This run uses the ASAP7 PDK with modified .lib files. The gates' delay, capacitance and power values were changed, so the results differ from those of the original ASAP7. The other PDK files (.lef, .gds, wire RC) are unchanged.

===== config.mk =====
export PLATFORM = asap7
export DESIGN_NAME = baud_gen
export DESIGN_NICKNAME = d
export VERILOG_FILES = /design/src/rtl/baud_gen.sv
export SDC_FILE = /design/constraint.sdc
export NUM_CORES = 1
export LEC_CHECK = 0
export BUFFER_PORTS_ARGS = -buffer_cell BUFx2_ASAP7_75t_R
export CORE_MARGIN = 1
export CORE_UTILIZATION = 57
export CORNER = TC
export CTS_CLUSTER_DIAMETER = 50
export CTS_CLUSTER_SIZE = 40
export DETAILED_ROUTE_END_ITERATION = 12
export GPL_TIMING_DRIVEN = 0
export PLACE_DENSITY = 0.93
export SETUP_SLACK_MARGIN = 30.0
export SLEW_MARGIN = 25
export SYNTH_ARGS = -nofsm -noshare
export SYNTH_HDL_FRONTEND = slang
export SYNTH_SLANG_ARGS = --single-unit
export TC_NLDM_LIB_FILES = /design/modified/asap7sc7p5t_AO_RVT_TT_nldm_211120.lib /design/modified/asap7sc7p5t_INVBUF_RVT_TT_nldm_220122.lib /design/modified/asap7sc7p5t_OA_RVT_TT_nldm_211120.lib /design/modified/asap7sc7p5t_SIMPLE_RVT_TT_nldm_211120.lib /design/modified/asap7sc7p5t_SEQ_RVT_TT_nldm_220123.lib

===== constraint.sdc =====
# times in ps, capacitances in fF
create_clock -name clk -period 460 [get_ports clk]
set_input_delay 0 -clock clk [delete_from_list [all_inputs] [get_ports clk]]
set_output_delay 0 -clock clk [all_outputs]
set_load 1 [all_outputs]

===== src/rtl/baud_gen.sv =====
// UART oversample/mid-bit/bit tick generator with runtime integer + fractional divisor.
// Optional fractional accumulator is compiled in when BAUD_GEN_FRAC_EN is defined.
module baud_gen #(
    parameter int DIV_W  = 16,
    parameter int FRAC_W = 4,
    parameter int OSR_W  = 5
) (
    input  logic              clk,
    input  logic              rst,
    input  logic              enable,
    input  logic              sync,
    input  logic [DIV_W-1:0]  div_int,
    input  logic [FRAC_W-1:0] div_frac,
    input  logic [OSR_W-1:0]  osr,
    output logic              os_tick,
    output logic              mid_tick,
    output logic              bit_tick
);

    logic [DIV_W:0]   cnt;
    logic [DIV_W:0]   limit;
    logic [OSR_W-1:0] os_cnt;
    logic             carry_q;
    logic             os_event;

`ifdef BAUD_GEN_FRAC_EN
    logic [FRAC_W-1:0] acc;
    logic [FRAC_W:0]   frac_sum;

    assign frac_sum = {1'b0, acc} + {1'b0, div_frac};

    // Carry-out of the accumulator stretches the following period by one cycle.
    always_ff @(posedge clk or posedge rst) begin
        if (rst) begin
            acc     <= '0;
            carry_q <= 1'b0;
        end else if (sync) begin
            acc     <= '0;
            carry_q <= 1'b0;
        end else if (enable && os_event) begin
            {carry_q, acc} <= frac_sum;
        end
    end
`else
    logic unused_div_frac;

    assign carry_q         = 1'b0;
    assign unused_div_frac = ^div_frac;
`endif

    // Extra bit keeps all-ones div_int plus carry from wrapping.
    assign limit    = {1'b0, div_int} + {{DIV_W{1'b0}}, carry_q};
    assign os_event = (cnt >= limit);

    always_ff @(posedge clk or posedge rst) begin
        if (rst) begin
            cnt      <= '0;
            os_cnt   <= '0;
            os_tick  <= 1'b0;
            mid_tick <= 1'b0;
            bit_tick <= 1'b0;
        end else if (sync) begin
            cnt      <= '0;
            os_cnt   <= '0;
            os_tick  <= 1'b0;
            mid_tick <= 1'b0;
            bit_tick <= 1'b0;
        end else if (!enable) begin
            os_tick  <= 1'b0;
            mid_tick <= 1'b0;
            bit_tick <= 1'b0;
        end else if (os_event) begin
            cnt      <= '0;
            os_tick  <= 1'b1;
            mid_tick <= (os_cnt == (osr >> 1));
            // >= so that lowering osr mid-bit still terminates the bit.
            if (os_cnt >= osr) begin
                os_cnt   <= '0;
                bit_tick <= 1'b1;
            end else begin
                os_cnt   <= os_cnt + {{(OSR_W-1){1'b0}}, 1'b1};
                bit_tick <= 1'b0;
            end
        end else begin
            cnt      <= cnt + {{DIV_W{1'b0}}, 1'b1};
            os_tick  <= 1'b0;
            mid_tick <= 1'b0;
            bit_tick <= 1'b0;
        end
    end

endmodule


===== asap7_excerpts/config.mk =====
# Some lines of asap7/config.mk
# A value set with ?= is a default, which the design's own settings replace.
export DONT_USE_CELLS          = *x1p*_ASAP7* *xp*_ASAP7*
export DONT_USE_CELLS          += SDF* ICG*
export IO_PLACER_H             ?= M4
export IO_PLACER_V             ?= M5
export PLACE_DENSITY ?= 0.60
export MIN_ROUTING_LAYER       ?= M2
export MIN_CLK_ROUTING_LAYER   ?= M4
export MAX_ROUTING_LAYER       ?= M7

===== asap7_excerpts/tech.lef =====
# Some lines of asap7/lef/asap7_tech_1x_201209.lef
LAYER M2
  TYPE ROUTING ;
  DIRECTION HORIZONTAL ;
  WIDTH 0.018 ;
  PITCH 0.045 0.036 ;
END M2
LAYER M3
  TYPE ROUTING ;
  DIRECTION VERTICAL ;
  PITCH 0.036 ;
  WIDTH 0.018 ;
END M3
LAYER M4
  TYPE ROUTING ;
  DIRECTION HORIZONTAL ;
  PITCH 0.048 ;
  WIDTH 0.024 ;
END M4
LAYER M5
  TYPE ROUTING ;
  DIRECTION VERTICAL ;
  PITCH 0.048 ;
  WIDTH 0.024 ;
END M5
LAYER M6
  TYPE ROUTING ;
  DIRECTION HORIZONTAL ;
  PITCH 0.064 ;
  WIDTH 0.032 ;
END M6
LAYER M7
  TYPE ROUTING ;
  DIRECTION VERTICAL ;
  PITCH 0.064 ;
  WIDTH 0.032 ;
  TYPE ROUTING ;
  DIRECTION VERTICAL ;
END M7
# Some lines of asap7/lef/asap7sc7p5t_28_R_1x_220121a.lef
SITE asap7sc7p5t
  CLASS CORE ;
  SIZE 0.054 BY 0.270 ;
END asap7sc7p5t

===== asap7_excerpts/setRC.tcl =====
# Some lines of asap7/setRC.tcl
# kohm/um and fF/um, for estimates until the routed wires are extracted.
set_layer_rc -layer M2 -resistance 4.62311E-02 -capacitance 1.84542E-01
set_layer_rc -layer M3 -resistance 3.63251E-02 -capacitance 1.53955E-01
set_layer_rc -layer M4 -resistance 2.03083E-02 -capacitance 1.89434E-01
set_layer_rc -layer M5 -resistance 1.93005E-02 -capacitance 1.71593E-01
set_layer_rc -layer M6 -resistance 1.18619E-02 -capacitance 1.76146E-01
set_layer_rc -layer M7 -resistance 1.25311E-02 -capacitance 1.47030E-01
set_wire_rc -signal -resistance 3.23151E-02 -capacitance 1.73323E-01
set_wire_rc -clock -resistance 5.13971E-02 -capacitance 1.44549E-01

===== asap7_excerpts/modified/cells.lib =====
/* modified .lib: these are not the original PDK's values */
/* Excerpt of the modified library that the flow read. It holds, for a selection of cell families,
   the type with the most total area after synthesis of the first run. Some cells of the worst setup
   path after synthesis of the first run are included. Some of that path's arcs have their delay
   table, with only the index points near the path's slews and loads. Where several tables fit an
   arc's edges, the slowest sets its delay; tables that set no delay on this path are left out.
   Further tables are examples, with their first few index points only. All files have the units and
   conditions of the first. Other cells, attributes and tables are omitted. */
/* /design/modified/asap7sc7p5t_AO_RVT_TT_nldm_211120.lib (modified) */
library (asap7sc7p5t_AO_RVT_TT_nldm_211120) {
  delay_model : table_lookup;
  capacitive_load_unit (1,ff);
  leakage_power_unit : "1pW";
  time_unit : "1ps";
  voltage_unit : "1V";
  input_threshold_pct_fall : 50;
  input_threshold_pct_rise : 50;
  nom_voltage : 0.7;
  output_threshold_pct_fall : 50;
  output_threshold_pct_rise : 50;
  slew_lower_threshold_pct_fall : 10;
  slew_lower_threshold_pct_rise : 10;
  slew_upper_threshold_pct_fall : 90;
  slew_upper_threshold_pct_rise : 90;
  lu_table_template (delay_template_7x7_x1) {
    variable_1 : input_net_transition;
    variable_2 : total_output_net_capacitance;
  }
  cell (AO21x1_ASAP7_75t_R) {
    area : 0.08748;
    leakage_power () {
      value : 161.373;
    }
    pin (Y) {
      direction : output;
      function : "(A1 * A2) + (B)";
    }
    pin (A1) {
      direction : input;
      capacitance : 0.400338;
    }
    pin (A2) {
      direction : input;
      capacitance : 0.410414;
    }
    pin (B) {
      direction : input;
      capacitance : 0.410931;
    }
  }
  cell (AO221x1_ASAP7_75t_R) {
    area : 0.1458;
    pin (Y) {
      direction : output;
      function : "(A1 * A2) + (B1 * B2) + (C)";
      timing () {
        related_pin : "C";
        timing_sense : positive_unate;
        timing_type : combinational;
        when : "(A1 * !A2 * B1 * !B2)";
        cell_fall (delay_template_7x7_x1) {
          index_1 ("10, 20, 40");
          index_2 ("0.72, 1.44");
          values ( \
            "42.8042, 47.8425", \
            "46.2442, 51.3057", \
            "52.8791, 57.9355" \
          );
        }
      }
    }
    pin (A1) {
      direction : input;
      capacitance : 0.339775;
    }
    pin (A2) {
      direction : input;
      capacitance : 0.315076;
    }
    pin (B1) {
      direction : input;
      capacitance : 0.372842;
    }
    pin (B2) {
      direction : input;
      capacitance : 0.349167;
    }
    pin (C) {
      direction : input;
      capacitance : 0.346794;
    }
  }
}
/* /design/modified/asap7sc7p5t_INVBUF_RVT_TT_nldm_220122.lib (modified) */
library (asap7sc7p5t_INVBUF_RVT_TT_nldm_211120) {
  lu_table_template (delay_template_7x7_x1) {
    variable_1 : input_net_transition;
    variable_2 : total_output_net_capacitance;
  }
  cell (BUFx2_ASAP7_75t_R) {
    area : 0.0729;
    leakage_power () {
      value : 128.24;
    }
    pin (Y) {
      direction : output;
      function : "A";
    }
    pin (A) {
      direction : input;
      capacitance : 0.534279;
    }
  }
  cell (BUFx6f_ASAP7_75t_R) {
    area : 0.1458;
    pin (Y) {
      direction : output;
      function : "A";
      timing () {
        related_pin : "A";
        timing_sense : positive_unate;
        timing_type : combinational;
        cell_fall (delay_template_7x7_x1) {
          index_1 ("5, 10, 20, 40");
          index_2 ("2.88, 5.76");
          values ( \
            "19.3441, 22.0872", \
            "21.5767, 24.3222", \
            "25.9377, 28.6443", \
            "33.2739, 36.1148" \
          );
        }
      }
    }
    pin (A) {
      direction : input;
      capacitance : 1.20287;
    }
  }
  cell (INVx1_ASAP7_75t_R) {
    area : 0.04374;
    leakage_power () {
      value : 65.9949;
    }
    pin (Y) {
      direction : output;
      function : "!A";
      timing () {
        related_pin : "A";
        timing_sense : negative_unate;
        timing_type : combinational;
        cell_rise (delay_template_7x7_x1) {
          index_1 ("5, 10, 20");
          index_2 ("0.72, 1.44");
          values ( \
            "6.07829, 8.6603", \
            "7.65544, 10.222", \
            "10.202, 13.4364" \
          );
        }
      }
    }
    pin (A) {
      direction : input;
      capacitance : 0.477345;
    }
  }
}
/* /design/modified/asap7sc7p5t_OA_RVT_TT_nldm_211120.lib (modified) */
library (asap7sc7p5t_OA_RVT_TT_nldm_211120) {
  lu_table_template (delay_template_7x7_x1) {
    variable_1 : input_net_transition;
    variable_2 : total_output_net_capacitance;
  }
  cell (OA211x2_ASAP7_75t_R) {
    area : 0.11664;
    leakage_power () {
      value : 169.537;
    }
    pin (Y) {
      direction : output;
      function : "(A1 * B * C) + (A2 * B * C)";
      timing () {
        related_pin : "A1";
        timing_sense : positive_unate;
        timing_type : combinational;
        cell_fall (delay_template_7x7_x1) {
          index_1 ("10, 20, 40");
          index_2 ("1.44, 2.88, 5.76");
          values ( \
            "36.8521, 41.2559, 48.3736", \
            "39.4759, 43.9029, 51.0462", \
            "45.0396, 49.4091, 56.495" \
          );
        }
      }
    }
    pin (A1) {
      direction : input;
      capacitance : 0.405116;
    }
    pin (A2) {
      direction : input;
      capacitance : 0.429034;
    }
    pin (B) {
      direction : input;
      capacitance : 0.326864;
    }
    pin (C) {
      direction : input;
      capacitance : 0.335697;
    }
  }
}
/* /design/modified/asap7sc7p5t_SIMPLE_RVT_TT_nldm_211120.lib (modified) */
library (asap7sc7p5t_SIMPLE_RVT_TT_nldm_211120) {
  lu_table_template (delay_template_7x7_x1) {
    variable_1 : input_net_transition;
    variable_2 : total_output_net_capacitance;
  }
  power_lut_template (power_template_7x7_x1) {
    variable_1 : input_transition_time;
    variable_2 : total_output_net_capacitance;
  }
  cell (AND2x2_ASAP7_75t_R) {
    area : 0.08748;
    leakage_power () {
      value : 211.198;
    }
    pin (Y) {
      direction : output;
      function : "(A * B)";
      timing () {
        related_pin : "A";
        timing_sense : positive_unate;
        timing_type : combinational;
        cell_rise (delay_template_7x7_x1) {
          index_1 ("5, 10, 20");
          index_2 ("1.44, 2.88, 5.76");
          values ( \
            "25.1156, 29.7469, 37.7934", \
            "26.6812, 31.2986, 39.376", \
            "29.665, 34.2744, 42.3313" \
          );
        }
      }
      internal_power () {
        related_pin : "B";
        rise_power (power_template_7x7_x1) {
          index_1 ("5, 10, 20");
          index_2 ("1.44, 2.88");
          values ( \
            "0.161089, 0.168382", \
            "0.157978, 0.165191", \
            "0.152373, 0.156559" \
          );
        }
      }
    }
    pin (A) {
      direction : input;
      capacitance : 0.420494;
    }
    pin (B) {
      direction : input;
      capacitance : 0.4579;
    }
  }
  cell (MAJx2_ASAP7_75t_R) {
    area : 0.13122;
    leakage_power () {
      value : 153.38;
    }
    pin (Y) {
      direction : output;
      function : "(A * B) + (A * C) + (B * C)";
      timing () {
        related_pin : "A";
        timing_sense : positive_unate;
        timing_type : combinational;
        cell_rise (delay_template_7x7_x1) {
          index_1 ("5, 10");
          index_2 ("1.44, 2.88");
          values ( \
            "23.333, 27.4733", \
            "24.9213, 29.0534" \
          );
        }
      }
    }
    pin (A) {
      direction : input;
      capacitance : 0.53188;
    }
    pin (B) {
      direction : input;
      capacitance : 1.00366;
    }
    pin (C) {
      direction : input;
      capacitance : 0.853519;
    }
  }
  cell (NAND2x1_ASAP7_75t_R) {
    area : 0.08748;
    leakage_power () {
      value : 79.3749;
    }
    pin (Y) {
      direction : output;
      function : "(!A) + (!B)";
      timing () {
        related_pin : "A";
        timing_sense : negative_unate;
        timing_type : combinational;
        cell_rise (delay_template_7x7_x1) {
          index_1 ("10, 20");
          index_2 ("0.72, 1.44, 2.88");
          values ( \
            "17.1713, 21.5187, 29.701", \
            "22.366, 26.6314, 34.9151" \
          );
        }
      }
    }
    pin (A) {
      direction : input;
      capacitance : 0.901067;
    }
    pin (B) {
      direction : input;
      capacitance : 0.901201;
    }
  }
  cell (NOR2x1_ASAP7_75t_R) {
    area : 0.08748;
    leakage_power () {
      value : 107.502;
    }
    pin (Y) {
      direction : output;
      function : "(!A * !B)";
      timing () {
        related_pin : "A";
        timing_sense : negative_unate;
        timing_type : combinational;
        cell_rise (delay_template_7x7_x1) {
          index_1 ("5, 10, 20");
          index_2 ("0.72, 1.44, 2.88");
          values ( \
            "7.78677, 10.1407, 14.778", \
            "9.04829, 11.4208, 16.0822", \
            "11.0512, 13.6912, 18.3776" \
          );
        }
      }
    }
    pin (A) {
      direction : input;
      capacitance : 0.650884;
    }
    pin (B) {
      direction : input;
      capacitance : 0.661167;
    }
  }
  cell (OR3x1_ASAP7_75t_R) {
    area : 0.08748;
    leakage_power () {
      value : 65.1991;
    }
    pin (Y) {
      direction : output;
      function : "(A) + (B) + (C)";
    }
    pin (A) {
      direction : input;
      capacitance : 0.390396;
    }
    pin (B) {
      direction : input;
      capacitance : 0.365021;
    }
    pin (C) {
      direction : input;
      capacitance : 0.36521;
    }
  }
  cell (OR5x1_ASAP7_75t_R) {
    area : 0.11664;
    pin (Y) {
      direction : output;
      function : "(A) + (B) + (C) + (D) + (E)";
      timing () {
        related_pin : "C";
        timing_sense : positive_unate;
        timing_type : combinational;
        cell_fall (delay_template_7x7_x1) {
          index_1 ("5, 10, 20, 40");
          index_2 ("0.72, 1.44");
          values ( \
            "46.4776, 51.3811", \
            "47.6622, 52.5468", \
            "49.8547, 54.7547", \
            "54.0242, 58.9502" \
          );
        }
      }
    }
    pin (A) {
      direction : input;
      capacitance : 0.340996;
    }
    pin (B) {
      direction : input;
      capacitance : 0.30998;
    }
    pin (C) {
      direction : input;
      capacitance : 0.308884;
    }
    pin (D) {
      direction : input;
      capacitance : 0.3093;
    }
    pin (E) {
      direction : input;
      capacitance : 0.333923;
    }
  }
  cell (TIEHIx1_ASAP7_75t_R) {
    area : 0.04374;
    leakage_power () {
      value : 0.754076;
    }
    pin (H) {
      direction : output;
      function : "1";
    }
  }
  cell (XOR2x2_ASAP7_75t_R) {
    area : 0.16038;
    leakage_power () {
      value : 246.474;
    }
    pin (Y) {
      direction : output;
      function : "(A * !B) + (!A * B)";
      timing () {
        related_pin : "A";
        timing_sense : positive_unate;
        timing_type : combinational;
        when : "!B";
        cell_rise (delay_template_7x7_x1) {
          index_1 ("5, 10");
          index_2 ("1.44, 2.88");
          values ( \
            "25.981, 30.3872", \
            "27.3415, 31.7448" \
          );
        }
      }
      internal_power () {
        related_pin : "B";
        when : "!A";
        rise_power (power_template_7x7_x1) {
          index_1 ("5, 10");
          index_2 ("1.44, 2.88");
          values ( \
            "0.207962, 0.214466", \
            "0.205019, 0.211882" \
          );
        }
      }
    }
    pin (A) {
      direction : input;
      capacitance : 0.699836;
    }
    pin (B) {
      direction : input;
      capacitance : 0.738744;
    }
  }
}
/* /design/modified/asap7sc7p5t_SEQ_RVT_TT_nldm_220123.lib (modified) */
library (asap7sc7p5t_SEQ_RVT_TT_nldm_220123) {
  lu_table_template (delay_template_7x7) {
    variable_1 : input_net_transition;
    variable_2 : total_output_net_capacitance;
  }
  power_lut_template (passive_power_template_7x1) {
    variable_1 : input_transition_time;
  }
  cell (DFFASRHQNx1_ASAP7_75t_R) {
    area : 0.37908;
    leakage_power () {
      value : 210.645;
    }
    pin (QN) {
      direction : output;
      function : "IQN";
      timing () {
        related_pin : "CLK";
        timing_sense : non_unate;
        timing_type : rising_edge;
        cell_fall (delay_template_7x7) {
          index_1 ("5, 10");
          index_2 ("1.44, 2.88");
          values ( \
            "76.7356, 88.7253", \
            "79.0124, 91.0079" \
          );
        }
      }
    }
    pin (CLK) {
      direction : input;
      capacitance : 0.305513;
      internal_power () {
        when : "(!D * !RESETN * !SETN * !QN)";
        rise_power (passive_power_template_7x1) {
          index_1 ("5, 10");
          values ( \
            "0.304396, 0.301083" \
          );
        }
      }
    }
    pin (D) {
      direction : input;
      capacitance : 0.370708;
    }
    pin (RESETN) {
      direction : input;
      capacitance : 0.488261;
    }
    pin (SETN) {
      direction : input;
      capacitance : 0.712437;
    }
    ff (IQN,IQNN) {
      clear : "!SETN";
      clocked_on : "CLK";
      next_state : "!D";
      preset : "!RESETN";
    }
  }
}

Results with the modified .lib:
Use of the excerpt's cells after synthesis of the first run
Cells by type: DFFASRHQNx1 (count 24, total area 9.098 µm²); XOR2x2 (count 8, total area 1.283 µm²); AND2x2 (count 13, total area 1.137 µm²); OR3x1 (count 12, total area 1.050 µm²); NOR2x1 (count 11, total area 0.962 µm²); OA211x2 (count 7, total area 0.816 µm²); INVx1 (count 18, total area 0.787 µm²); AO21x1 (count 8, total area 0.700 µm²); MAJx2 (count 5, total area 0.656 µm²); BUFx2 (count 7, total area 0.510 µm²); AO221x1 (count 3, total area 0.437 µm²); NAND2x1 (count 5, total area 0.437 µm²); OR5x1 (count 3, total area 0.350 µm²); BUFx6f (count 2, total area 0.292 µm²); TIEHIx1 (count 1, total area 0.044 µm²); other types (15) (count 50, total area 5.905 µm²); all cells (count 177, total area 24.465 µm²).

Worst setup path after synthesis of the first run, arc by arc
No wires, ideal clock.

Path kind: register to register. Clock arrival at the launching flip-flop: 0.0 ps.

Arcs: DFFASRHQNx1 (arc CLK->QN, edge in and out rise->fall, input slew 0.0 ps, output load 2.50 fF, arc delay 83.3 ps, output arrival 83.3 ps); OA211x2 (arc C->Y, edge in and out fall->fall, input slew 46.8 ps, output load 0.35 fF, arc delay 55.0 ps, output arrival 138.3 ps); AO221x1 (arc C->Y, edge in and out fall->fall, input slew 13.5 ps, output load 0.41 fF, arc delay 41.9 ps, output arrival 180.2 ps); OA222x2 (arc B2->Y, edge in and out fall->fall, input slew 15.1 ps, output load 0.71 fF, arc delay 34.3 ps, output arrival 214.5 ps); OA221x2 (arc A1->Y, edge in and out fall->fall, input slew 12.8 ps, output load 1.27 fF, arc delay 42.0 ps, output arrival 256.5 ps); OA211x2 (arc A1->Y, edge in and out fall->fall, input slew 14.7 ps, output load 1.61 fF, arc delay 38.6 ps, output arrival 295.1 ps); BUFx6f (arc A->Y, edge in and out fall->fall, input slew 18.1 ps, output load 4.64 fF, arc delay 26.8 ps, output arrival 321.9 ps); OR5x1 (arc C->Y, edge in and out fall->fall, input slew 12.3 ps, output load 0.87 fF, arc delay 49.2 ps, output arrival 371.0 ps); NAND2x1 (arc A->Y, edge in and out fall->rise, input slew 18.9 ps, output load 0.37 fF, arc delay 19.7 ps, output arrival 390.8 ps).

Data arrival time: 390.8 ps. Required time: 424.6 ps. Slack: 33.9 ps.

Results with the modified .lib:
==> results.sh, run 1 <==
export IMPL_outcome="complete, no violations"
export IMPL_worstSetupStartpointType="flop"
export IMPL_whs_ps=3.59
export IMPL_ant_nets=0
export IMPL_yosysSeqAreaShare=0.372
export IMPL_clk_path_buf_depth=2
export IMPL_async_flop_share=1.00
export IMPL_dp_hpwl_um=324
export IMPL_die_area_um2=73.1
export IMPL_hold_path_class="input pin to flop"
export IMPL_synth_commonest_cells="DFFASRHQNx1 (24), INVx1 (18), AND2x2 (13), OR3x1 (12), NOR2x1 (11)"
export IMPL_design_core_area_um2=40.2
export IMPL_insertion_delay_ps=57
export IMPL_p_sw_uw=26.1
export IMPL_netlist_area_um2=24.5
export IMPL_power_internal_uw=65.5
export IMPL_syn_inst=177
export IMPL_finalSetupViolCount=0
export IMPL_yosysUniqueCellTypes=30
export IMPL_max_slew_margin=0.722
export IMPL_drtPass1Iterations=4
export IMPL_syn_to_final_growth_pct=24.7
export IMPL_worst_slew_pin_slew_ps=89.1
export IMPL_clkPwrFrac=0.230
export IMPL_yosysTopAreaCell="DFFASRHQNx1"
export IMPL_grt_overflow=0
export IMPL_fin_crit_ps=422
export IMPL_drive_above_1_share=0.466
export IMPL_die_h_um=8.55
export IMPL_final_max_slew_viol_count=0
export IMPL_cts_tree="built"
export IMPL_fmax_ghz=2.37
export IMPL_ctsHtreeMaxLevel=1
export IMPL_fin_worst_skew_ps=4.54
export IMPL_ir_worst_vdd_mv=1.46
export IMPL_synthFlopType="DFFASRHQNx1"
export IMPL_wirelength_um=436
export IMPL_synthTopCellsByArea="DFFASRHQNx1 (37%), XOR2x2 (5.2%), AND2x2 (4.6%)"
export IMPL_start_util=0.608
export IMPL_gp_congestion=0.495
export IMPL_nets=280
export IMPL_rsz0062_at_grt="no"
export IMPL_path_max_fanout=10
export IMPL_synth_area_per_cell_um2=0.138
export IMPL_grt_pass1_vias=1738
export IMPL_max_cap_viol_count=0
export IMPL_wire_per_inst_um=1.48
export IMPL_synth_top_cell_area_share=0.372
export IMPL_viasPerCell=6.30
export IMPL_grt_max_degree=25
export IMPL_worstPathRequired_ps=497
export IMPL_path_class="flop to flop"
export IMPL_die_x_um=8.55
export IMPL_final_hold_violation_count=0
export IMPL_cp_end_kind="flop"
export IMPL_cts_sinks=24
export IMPL_dr_total_vias=1859
export IMPL_fp_row_count=23
export IMPL_antenna_cells=0
export IMPL_grtUsageTotal=0.0732
export IMPL_root_buffer="BUFx2"
export IMPL_drcViolationCount=0
export IMPL_power_density_nw_per_um2=3000
export IMPL_yosysMostFrequentCell="DFFASRHQNx1"
export IMPL_seqPwrFrac=0.483
export IMPL_share_comb_of_total_power=0.286
export IMPL_clk_pin_slew_ps=35
export IMPL_netSwitchingFraction=0.285
export IMPL_period_share=0.917
export IMPL_drtIter0Drc=47
export IMPL_tns_ps=0
export IMPL_ios=32
export IMPL_critPathArrivalTime_ps=458
export IMPL_cts_buffers_inserted=3
export IMPL_yosys_register_bits=24
export IMPL_portBuffers=27
export IMPL_ctsResizeCount=0
export IMPL_p_leak_uw=0.0234
export IMPL_grt_pass1_wl_um=713
export IMPL_yosys_warnings=1
export IMPL_n_fill_cell=198
state kept, by name (all words and copies together) (netlist names):
signal,cells
cnt,16
os_cnt,5
bit_tick,1
mid_tick,1
os_tick,1
what timing repair did:
action | in CTS | in global routing
hold endpoints to repair | 30 | 0
hold buffers | 11 | 0
setup buffers | 1 | 7
endpoints found under the setup margin | 4 | 3
pin swaps | 0 | 2
layout by cell type, fill, tap and decap left out, types with 2 or more instances in the layout:
| master | netlist | final |
|---|---|---|
| AND2x2 | 13 | 13 |
| AND3x1 | 9 | 9 |
| AO21x1 | 8 | 8 |
| AO221x1 | 3 | 3 |
| AO22x1 | 3 | 3 |
| BUFx2 | 7 | 48 |
| BUFx3 | 0 | 8 |
| BUFx6f | 2 | 2 |
| DFFASRHQNx1 | 24 | 24 |
| INVx1 | 18 | 18 |
| MAJx2 | 5 | 5 |
| NAND2x1 | 5 | 5 |
| NOR2x1 | 11 | 11 |
| OA211x2 | 7 | 7 |
| OA21x2 | 4 | 4 |
| OA222x2 | 2 | 2 |
| OA22x2 | 2 | 2 |
| OAI21x1 | 5 | 5 |
| OR2x2 | 8 | 8 |
| OR3x1 | 12 | 12 |
| OR4x1 | 4 | 4 |
| OR5x1 | 3 | 3 |
| TIEHIx1 | 1 | 24 |
| XNOR2x2 | 7 | 7 |
| XOR2x2 | 8 | 8 |
power groups by stage:
stage                     Sequential (uW)  Clock, uW  Combinational (uW)
after floorplan                      45.7          0                17.1
after global placement               46.1          0                23.0
after detailed placement             46.2          0                23.2
after CTS                            44.5       21.6                25.4
after global routing                 44.4       22.9                27.5
final                                44.3       21.1                26.2
per-stage QoR:
stage | setup WS [ps] | instances | cell area, um2 | util | total power [uW]
finish | 38.3 | 295 | 30.5 | 0.758 | 91.6
global placement | 18.7 | 273 | 28.8 | 0.715 | 69.1
CTS | 31.7 | 288 | 29.9 | 0.743 | 91.5
global route | 30.2 | 295 | 30.5 | 0.758 | 94.8
floorplan | 33.9 | 200 | 25.5 | - | 62.8
detailed placement | 18.7 | 273 | 28.8 | 0.715 | 69.4
kinds of logic (layout without fill, tap and decap cells):
| group | after synthesis | count (layout) | synth area share |
|---|---|---|---|
| AO/OA/AOI/OAI | 38 | 38 | 0.189 |
| XOR/XNOR | 15 | 15 | 0.0983 |
| adder cells (fa/ha/maj) | 5 | 5 | 0.0268 |
| buffers and inverters | 27 | 76 | 0.0650 |
| flip-flops | 24 | 24 | 0.372 |
| other | 1 | 24 | 0.00179 |
| AND/OR/NAND/NOR | 67 | 67 | 0.247 |
critical path, stage by stage (launching register included):
cell and delay, ps:
DFFASRHQNx1 89, OA211x2 51, AO221x1 43, OA222x2 35, OA221x2 44, OA211x2 41
BUFx6f 29, OR5x1 50, NAND2x1 20
layout make-up:
type	count	area, um2	share of cell area
multi-input combinational	125	13.7	0.450
sequential	24	9.10	0.298
timing repair buffer	46	3.47	0.114
tap	46	1.34	0.0440
tie	24	1.05	0.0344
buffer	9	0.802	0.0263
inverter	18	0.787	0.0258
clock buffer	3	0.219	0.00717
worst paths after layout:
path                            from         to  slack [ps]  cells past startpoint
min in group asynchronous        rst     cnt[8]           6                      5
min reg2reg                os_cnt[4]   mid_tick          96                      1
max                           cnt[1]  os_cnt[4]          38                      8
max reg2reg                   cnt[1]  os_cnt[4]          38                      8
min                           osr[3]   mid_tick           4                      4
max in group asynchronous        rst  os_cnt[3]         422                      5
metal layers:
metal | GRT usage | vias to the layer above | wire length, um
M7 | 0 | - | 0
M4 | 0.0181 | 21 | 39
M2 | 0.148 | 985 | 153
M6 | 0 | 0 | 0
M5 | 0.0349 | 0 | 21
M3 | 0.155 | 116 | 223
M1 | - | 737 | -
Power figures use the tool's default switching activity.
==> run 2, diff against run 1 <==
--- a/config.mk
+++ b/config.mk
@@ -8,5 +8,5 @@
 export BUFFER_PORTS_ARGS = -buffer_cell BUFx2_ASAP7_75t_R
 export CORE_MARGIN = 1
-export CORE_UTILIZATION = 57
+export CORE_UTILIZATION = 30
 export CORNER = TC
 export CTS_CLUSTER_DIAMETER = 50
@@ -14,5 +14,6 @@
 export DETAILED_ROUTE_END_ITERATION = 12
 export GPL_TIMING_DRIVEN = 0
-export PLACE_DENSITY = 0.93
+export PLACE_DENSITY = 0.61
+export REMOVE_ABC_BUFFERS = 1
 export SETUP_SLACK_MARGIN = 30.0
 export SLEW_MARGIN = 25
==> constraint.sdc (replaced) <==
# times in ps, capacitances in fF
create_clock -name clk -period 460 [get_ports clk]
set_input_delay 92 -clock clk [delete_from_list [all_inputs] [get_ports clk]]
set_output_delay 92 -clock clk [all_outputs]
set_load 1 [all_outputs]
Results with the modified .lib:
==> results.sh, run 2 (synthesis results as in run 1) <==
export IMPL_grtUsageTotal=0.0434
export IMPL_grt_pass1_wl_um=699
export IMPL_dp_hpwl_um=325
export IMPL_gp_congestion=0.501
export IMPL_period_share=0.899
export IMPL_r2r_cells=7
export IMPL_power_uw=98.9
export IMPL_start_util=0.306
export IMPL_rr_startpoint="cnt[12]"
export IMPL_cts_buffers_inserted=3
export IMPL_insertion_delay_ps=57
export IMPL_die_h_um=11.0
export IMPL_path_common_cell="AO21x1"
export IMPL_worstHoldPathCells=2
export IMPL_top_register="cnt"
export IMPL_ctsHtreeMaxLevel=1
export IMPL_hold_end="os_tick"
export IMPL_min_from="sync"
export IMPL_final_hold_violation_count=0
export IMPL_ir_worst_vdd_mv=1.61
export IMPL_crit_chain="XNOR2x2 -> OR4x1 -> AO21x1 -> AO21x1 -> OA211x2 -> OR5x1 -> NAND2x1"
export IMPL_place_inst=284
export IMPL_r2r_end="os_cnt[4]"
export IMPL_grt_overflow=0
export IMPL_worstSetupStartpointType="flop"
export IMPL_path_class="flop to flop"
export IMPL_portBuffers=27
export IMPL_clkPwrFrac=0.325
export IMPL_p_sw_uw=26.5
export IMPL_die_area_um2=122
export IMPL_max_cap_viol_count=0
export IMPL_max_slew_margin=0.569
export IMPL_path_max_fanout=10
export IMPL_netSwitchingFraction=0.268
export IMPL_viasPerCell=5.93
export IMPL_finalSetupViolCount=0
export IMPL_drcViolationCount=0
export IMPL_grt_max_degree=25
export IMPL_clk_path_buf_depth=2
export IMPL_nets=259
export IMPL_cts_tree="built"
export IMPL_final_common_cell="BUFx2"
export IMPL_root_buffer="BUFx2"
export IMPL_mostFrequentLayoutCells="BUFx2 (30), DFFASRHQNx1 (24), TIEHIx1 (24), INVx1 (18), AND2x2 (13)"
export IMPL_final_max_slew_viol_count=0
export IMPL_cp_end_kind="flop"
export IMPL_reg_top3="cnt: 16 flops, os_cnt: 5 flops"
export IMPL_die_x_um=11.0
export IMPL_reg2reg_slack_ps=46
export IMPL_clk_pin_slew_ps=39
export IMPL_design_core_area_um2=79.9
export IMPL_drive_above_1_share=0.419
export IMPL_ant_nets=0
export IMPL_grt_pass1_vias=1535
export IMPL_drtIter0Drc=54
export IMPL_n_fill_cell=429
export IMPL_fp_row_count=33
export IMPL_ios=32
export IMPL_largest_register_ff_count=16
export IMPL_fin_worst_skew_ps=4.12
export IMPL_tns_ps=0
export IMPL_fin_crit_ps=414
export IMPL_critPathArrivalTime_ps=449
export IMPL_outcome="complete, no violations"
export IMPL_worstPathRequired_ps=495
export IMPL_slowest_stage="DFFASRHQNx1"
export IMPL_power_density_nw_per_um2=3340
export IMPL_utilization=0.371
export IMPL_cts_sinks=24
export IMPL_rsz0062_at_grt="no"
export IMPL_seqPwrFrac=0.447
export IMPL_p_leak_uw=0.0213
export IMPL_wirelength_um=433
export IMPL_critPathMaxStageDelay_ps=102
export IMPL_syn_to_final_growth_pct=21.1
export IMPL_final_cells=295
export IMPL_power_internal_uw=72.4
export IMPL_hold_path_class="input pin to flop"
export IMPL_startpoint="cnt[12]"
export IMPL_drtPass1Iterations=3
export IMPL_dr_total_vias=1749
export IMPL_cts_hold_buffers=0
export IMPL_wire_per_inst_um=1.47
export IMPL_fmax_ghz=2.42
export IMPL_share_comb_of_total_power=0.228
export IMPL_worst_slew_pin_slew_ps=138
export IMPL_antenna_cells=0
[run 2: repair_timing]
item,in CTS,in global routing
setup buffers,4,2
pin swaps,0,1
setup endpoints to repair,3,1
cloned,0,1
gates resized for setup,0,0
[run 2: area by class of cell]
class,count,area (um2),share of cell area
inverters,18,0.787,0.0266
well taps,66,1.92,0.0650
flip-flops and latches,24,9.10,0.307
clock buffers,4,0.423,0.0143
tie cells,24,1.05,0.0354
repair buffers,33,2.49,0.0842
multi-input cells,126,13.9,0.468
[run 2: layer usage]
layer,track usage,vias to the layer above,routed length [um],part of all wire
M5,0.0109,0,12,0.028
M1,-,699,-,-
M3,0.0795,60,195,0.45
M6,0,0,0,0
M4,0.0148,15,28,0.065
M7,0,-,0,0
M2,0.108,975,196,0.45
[run 2: worst max path at each step]
| stage | slack (ps) | cells past startpoint | end |
|---|---|---|---|
| 2_1_floorplan | 36 | 7 | os_cnt[4] |
| 3_3_place_gp | 5 | 8 | os_cnt[4] |
| 3_5_place_dp | 4 | 8 | os_cnt[4] |
| 4_1_cts | 31 | 7 | os_cnt[4] |
| 5_1_grt | 35 | 7 | os_cnt[4] |
| 6_report | 46 | 7 | os_cnt[4] |
[run 2: through the flow]
stage                     worst slack, ps  hold WS (ps)  area [um2]
final                                46.3          46.9        29.6
after global routing                 35.4          44.1        29.6
after CTS                            30.7          45.3        29.3
after detailed placement             3.68           102        28.6
after global placement               5.25           102        28.6
after floorplan                      36.1          86.4        24.7
[run 2: critical path: cells and delay by family (launching register included)]
| kind | cells | cell delay [ps] |
|---|---|---|
| flip-flops | 1 | 102 |
| AO/OA/AOI/OAI | 3 | 128 |
| AND/OR/NAND/NOR | 3 | 110 |
| XOR/XNOR | 1 | 52 |
[run 2: power by group through the flow]
stage / clock network [uW] / logic, uW / registers [uW]
after detailed placement: 0 / 21.3 / 46.3
after global routing: 34.7 / 24.0 / 44.4
final: 32.1 / 22.5 / 44.2
after CTS: 33.5 / 22.4 / 44.2
after floorplan: 0 / 15.0 / 45.7
after global placement: 0 / 21.1 / 46.3
==> run 3, diff against run 2 <==
ABC_AREA = 1   (was unset)
PLACE_DENSITY = 0.6   (was 0.61)
Results with the modified .lib:
==> results.sh, run 3 <==
export IMPL_outcome="complete, no violations"
export IMPL_cts_sinks=24
export IMPL_viasPerCell=5.09
export IMPL_m4_length_um=26
export IMPL_design_core_area_um2=108
export IMPL_die_x_um=12.6
export IMPL_path_max_fanout=19
export IMPL_wirelength_um=496
export IMPL_fp_row_count=38
export IMPL_cts_tree="built"
export IMPL_drt_m2_wl_um=204
export IMPL_syn_inst=272
export IMPL_mostFrequentLayoutCells="NOR2x1 (79), INVx1 (71), BUFx2 (30), NOR3x1 (26)"
export IMPL_yosys_warnings=1
export IMPL_final_max_slew_viol_count=0
export IMPL_synthSimpleGateAreaFrac=0.500
export IMPL_worst_slew_pin_slew_ps=137
export IMPL_rsz0062_at_grt="no"
export IMPL_grt_max_degree=25
export IMPL_cts_setup_buffers=0
export IMPL_ir_worst_vdd_mv=1.11
export IMPL_netlist_area_um2=33.4
export IMPL_ios=32
export IMPL_cts_hold_buffers=0
export IMPL_drtIter0Drc=14
export IMPL_worstPathRequired_ps=500
export IMPL_insertion_delay_ps=56
export IMPL_portBuffers=27
export IMPL_synth_comb_area_leader="simple AND/OR/NAND/NOR gates"
export IMPL_whs_ps=51.4
export IMPL_ctsHtreeMaxLevel=1
export IMPL_async_flop_share=1.00
export IMPL_clk_path_buf_depth=2
export IMPL_drive_above_1_share=0.238
export IMPL_syn_to_final_growth_pct=15.4
export IMPL_max_slew_margin=0.573
export IMPL_synth_top_cell_area_share=0.272
export IMPL_grt_overflow=0
export IMPL_finalSetupViolCount=0
export IMPL_drtPass1Iterations=2
export IMPL_crit_chain="XNOR2x1 -> NOR2x1 -> INVx2 -> NOR2x1 -> NOR2x1 -> OAI21x1 -> NOR3x2 -> NOR2x2 -> NOR2x1 -> NOR2x1"
export IMPL_path_class="flop to flop"
export IMPL_synthFlopType="DFFASRHQNx1"
export IMPL_clk_pin_slew_ps=39
export IMPL_cp_end_kind="flop"
export IMPL_hold_path_class="input pin to asynchronous set/reset pin"
export IMPL_top_register="cnt"
export IMPL_yosysTopAreaCell="DFFASRHQNx1"
export IMPL_worstSetupStartpointType="flop"
export IMPL_synth_area_per_cell_um2=0.123
export IMPL_critPathArrivalTime_ps=379
export IMPL_nets=354
export IMPL_gp_congestion=0.499
export IMPL_ant_nets=0
export IMPL_yosys_area_share_adder=0.00392
export IMPL_die_h_um=12.6
export IMPL_ctsResizeCount=0
export IMPL_p_leak_uw=0.0277
export IMPL_utilization=0.357
export IMPL_fmax_ghz=2.95
export IMPL_yosys_register_bits=24
export IMPL_synth_compound_area_share=0.0654
export IMPL_synth_xor_area_frac=0.0440
export IMPL_yosysUniqueCellTypes=26
export IMPL_tns_ps=0
export IMPL_path_delay_family="simple AND/OR/NAND/NOR gates"
export IMPL_drcViolationCount=0
export IMPL_period_share=0.737
export IMPL_path_common_cell="NOR2x1"
export IMPL_dp_hpwl_um=405
export IMPL_wire_per_inst_um=1.24
export IMPL_critPathMaxStageDelay_ps=111
export IMPL_antenna_cells=0
export IMPL_dr_total_vias=2035
export IMPL_fin_worst_skew_ps=4.96
export IMPL_yosysMostFrequentCell="NOR2x1"
export IMPL_slowest_stage="DFFASRHQNx1"
export IMPL_grtUsageTotal=0.0408
export IMPL_synthTopCellsByArea="DFFASRHQNx1 (27%), NOR2x1 (21%), NOR3x1 (12%)"
export IMPL_root_buffer="BUFx2"
export IMPL_final_hold_violation_count=0
export IMPL_die_area_um2=158
export IMPL_fin_crit_ps=339
export IMPL_wl_m3_um=238
export IMPL_grt_pass1_vias=2053
export IMPL_cts_buffers_inserted=3
export IMPL_max_cap_viol_count=0
export IMPL_yosysSeqAreaShare=0.272
export IMPL_synth_commonest_cells="NOR2x1 (79), INVx1 (71), NOR3x1 (26), DFFASRHQNx1 (24)"
export IMPL_largest_register_ff_count=16
export IMPL_critPathBufInv=1
export IMPL_power_density_nw_per_um2=3690
export IMPL_start_util=0.310
export IMPL_grt_pass1_wl_um=880
export IMPL_final_common_cell="NOR2x1"
export IMPL_power_uw=143
export IMPL_reg_top3="cnt: 16 flops, os_cnt: 5 flops"
export IMPL_n_fill_cell=569
run 3: logic make-up after synthesis:
family                     Yosys count
AOI/OAI and AO/OA                   17
xor gates and xnor gates             9
adders and majority gates            1
buffers and inverters               79
DFF                                 24
other                                1
and+or+nand+nor                    141
run 3: path summary, 6_finish.rpt:
kind,startpoint,to,slack [ps],cells after the start
max,cnt[11],os_cnt[3],121,10
min in group clk,enable,os_tick,62,5
min,rst,cnt[1],51,2
max in group asynchronous,rst,cnt[11],378,2
max reg2reg,cnt[11],os_cnt[3],121,10
min reg2reg,cnt[15],cnt[15],77,3
run 3: final cells by class:
type | count | area (um2) | area share
Multi-Input combinational cell | 168 | 20.5 | 0.531
Sequential cell | 24 | 9.10 | 0.236
Inverter | 77 | 3.46 | 0.0895
Tap cell | 76 | 2.22 | 0.0574
Timing Repair Buffer | 27 | 1.97 | 0.0510
Tie cell | 24 | 1.05 | 0.0272
Clock buffer | 4 | 0.306 | 0.00793
run 3: where the power goes:
group	switching, uW	leakage [uW]	internal (uW)
registers	7.27	0.00263	54.2
clock network	14.3	0.000289	10.6
logic	29.2	0.0248	26.8
total	50.8	0.0277	91.7
run 3: per-stage QoR:
step                setup WS [ps]  std cells  instance area, um2
finish                        121        400                38.6
global route                  107        400                38.6
CTS                           121        400                38.6
detailed placement            118        396                38.3
global placement              122        396                38.3
floorplan                     152        293                34.1
run 3: layer usage:
metal / vias up / GRT usage / share of wire
M1: 874 / - / -
M2: 1076 / 0.0934 / 0.41
M3: 62 / 0.0810 / 0.48
M4: 23 / 0.00592 / 0.052
M5: 0 / 0.0186 / 0.054
M6: 0 / 0 / 0
M7: - / 0 / 0
run 3: worst register-to-register path, delay by kind of cell (launching register included):
family / cells / stage delay, ps
XOR/XNOR: 1 / 39
AO/OA/AOI/OAI: 1 / 26
AND/OR/NAND/NOR: 7 / 141
buffers and inverters: 1 / 7
flip-flops: 1 / 111
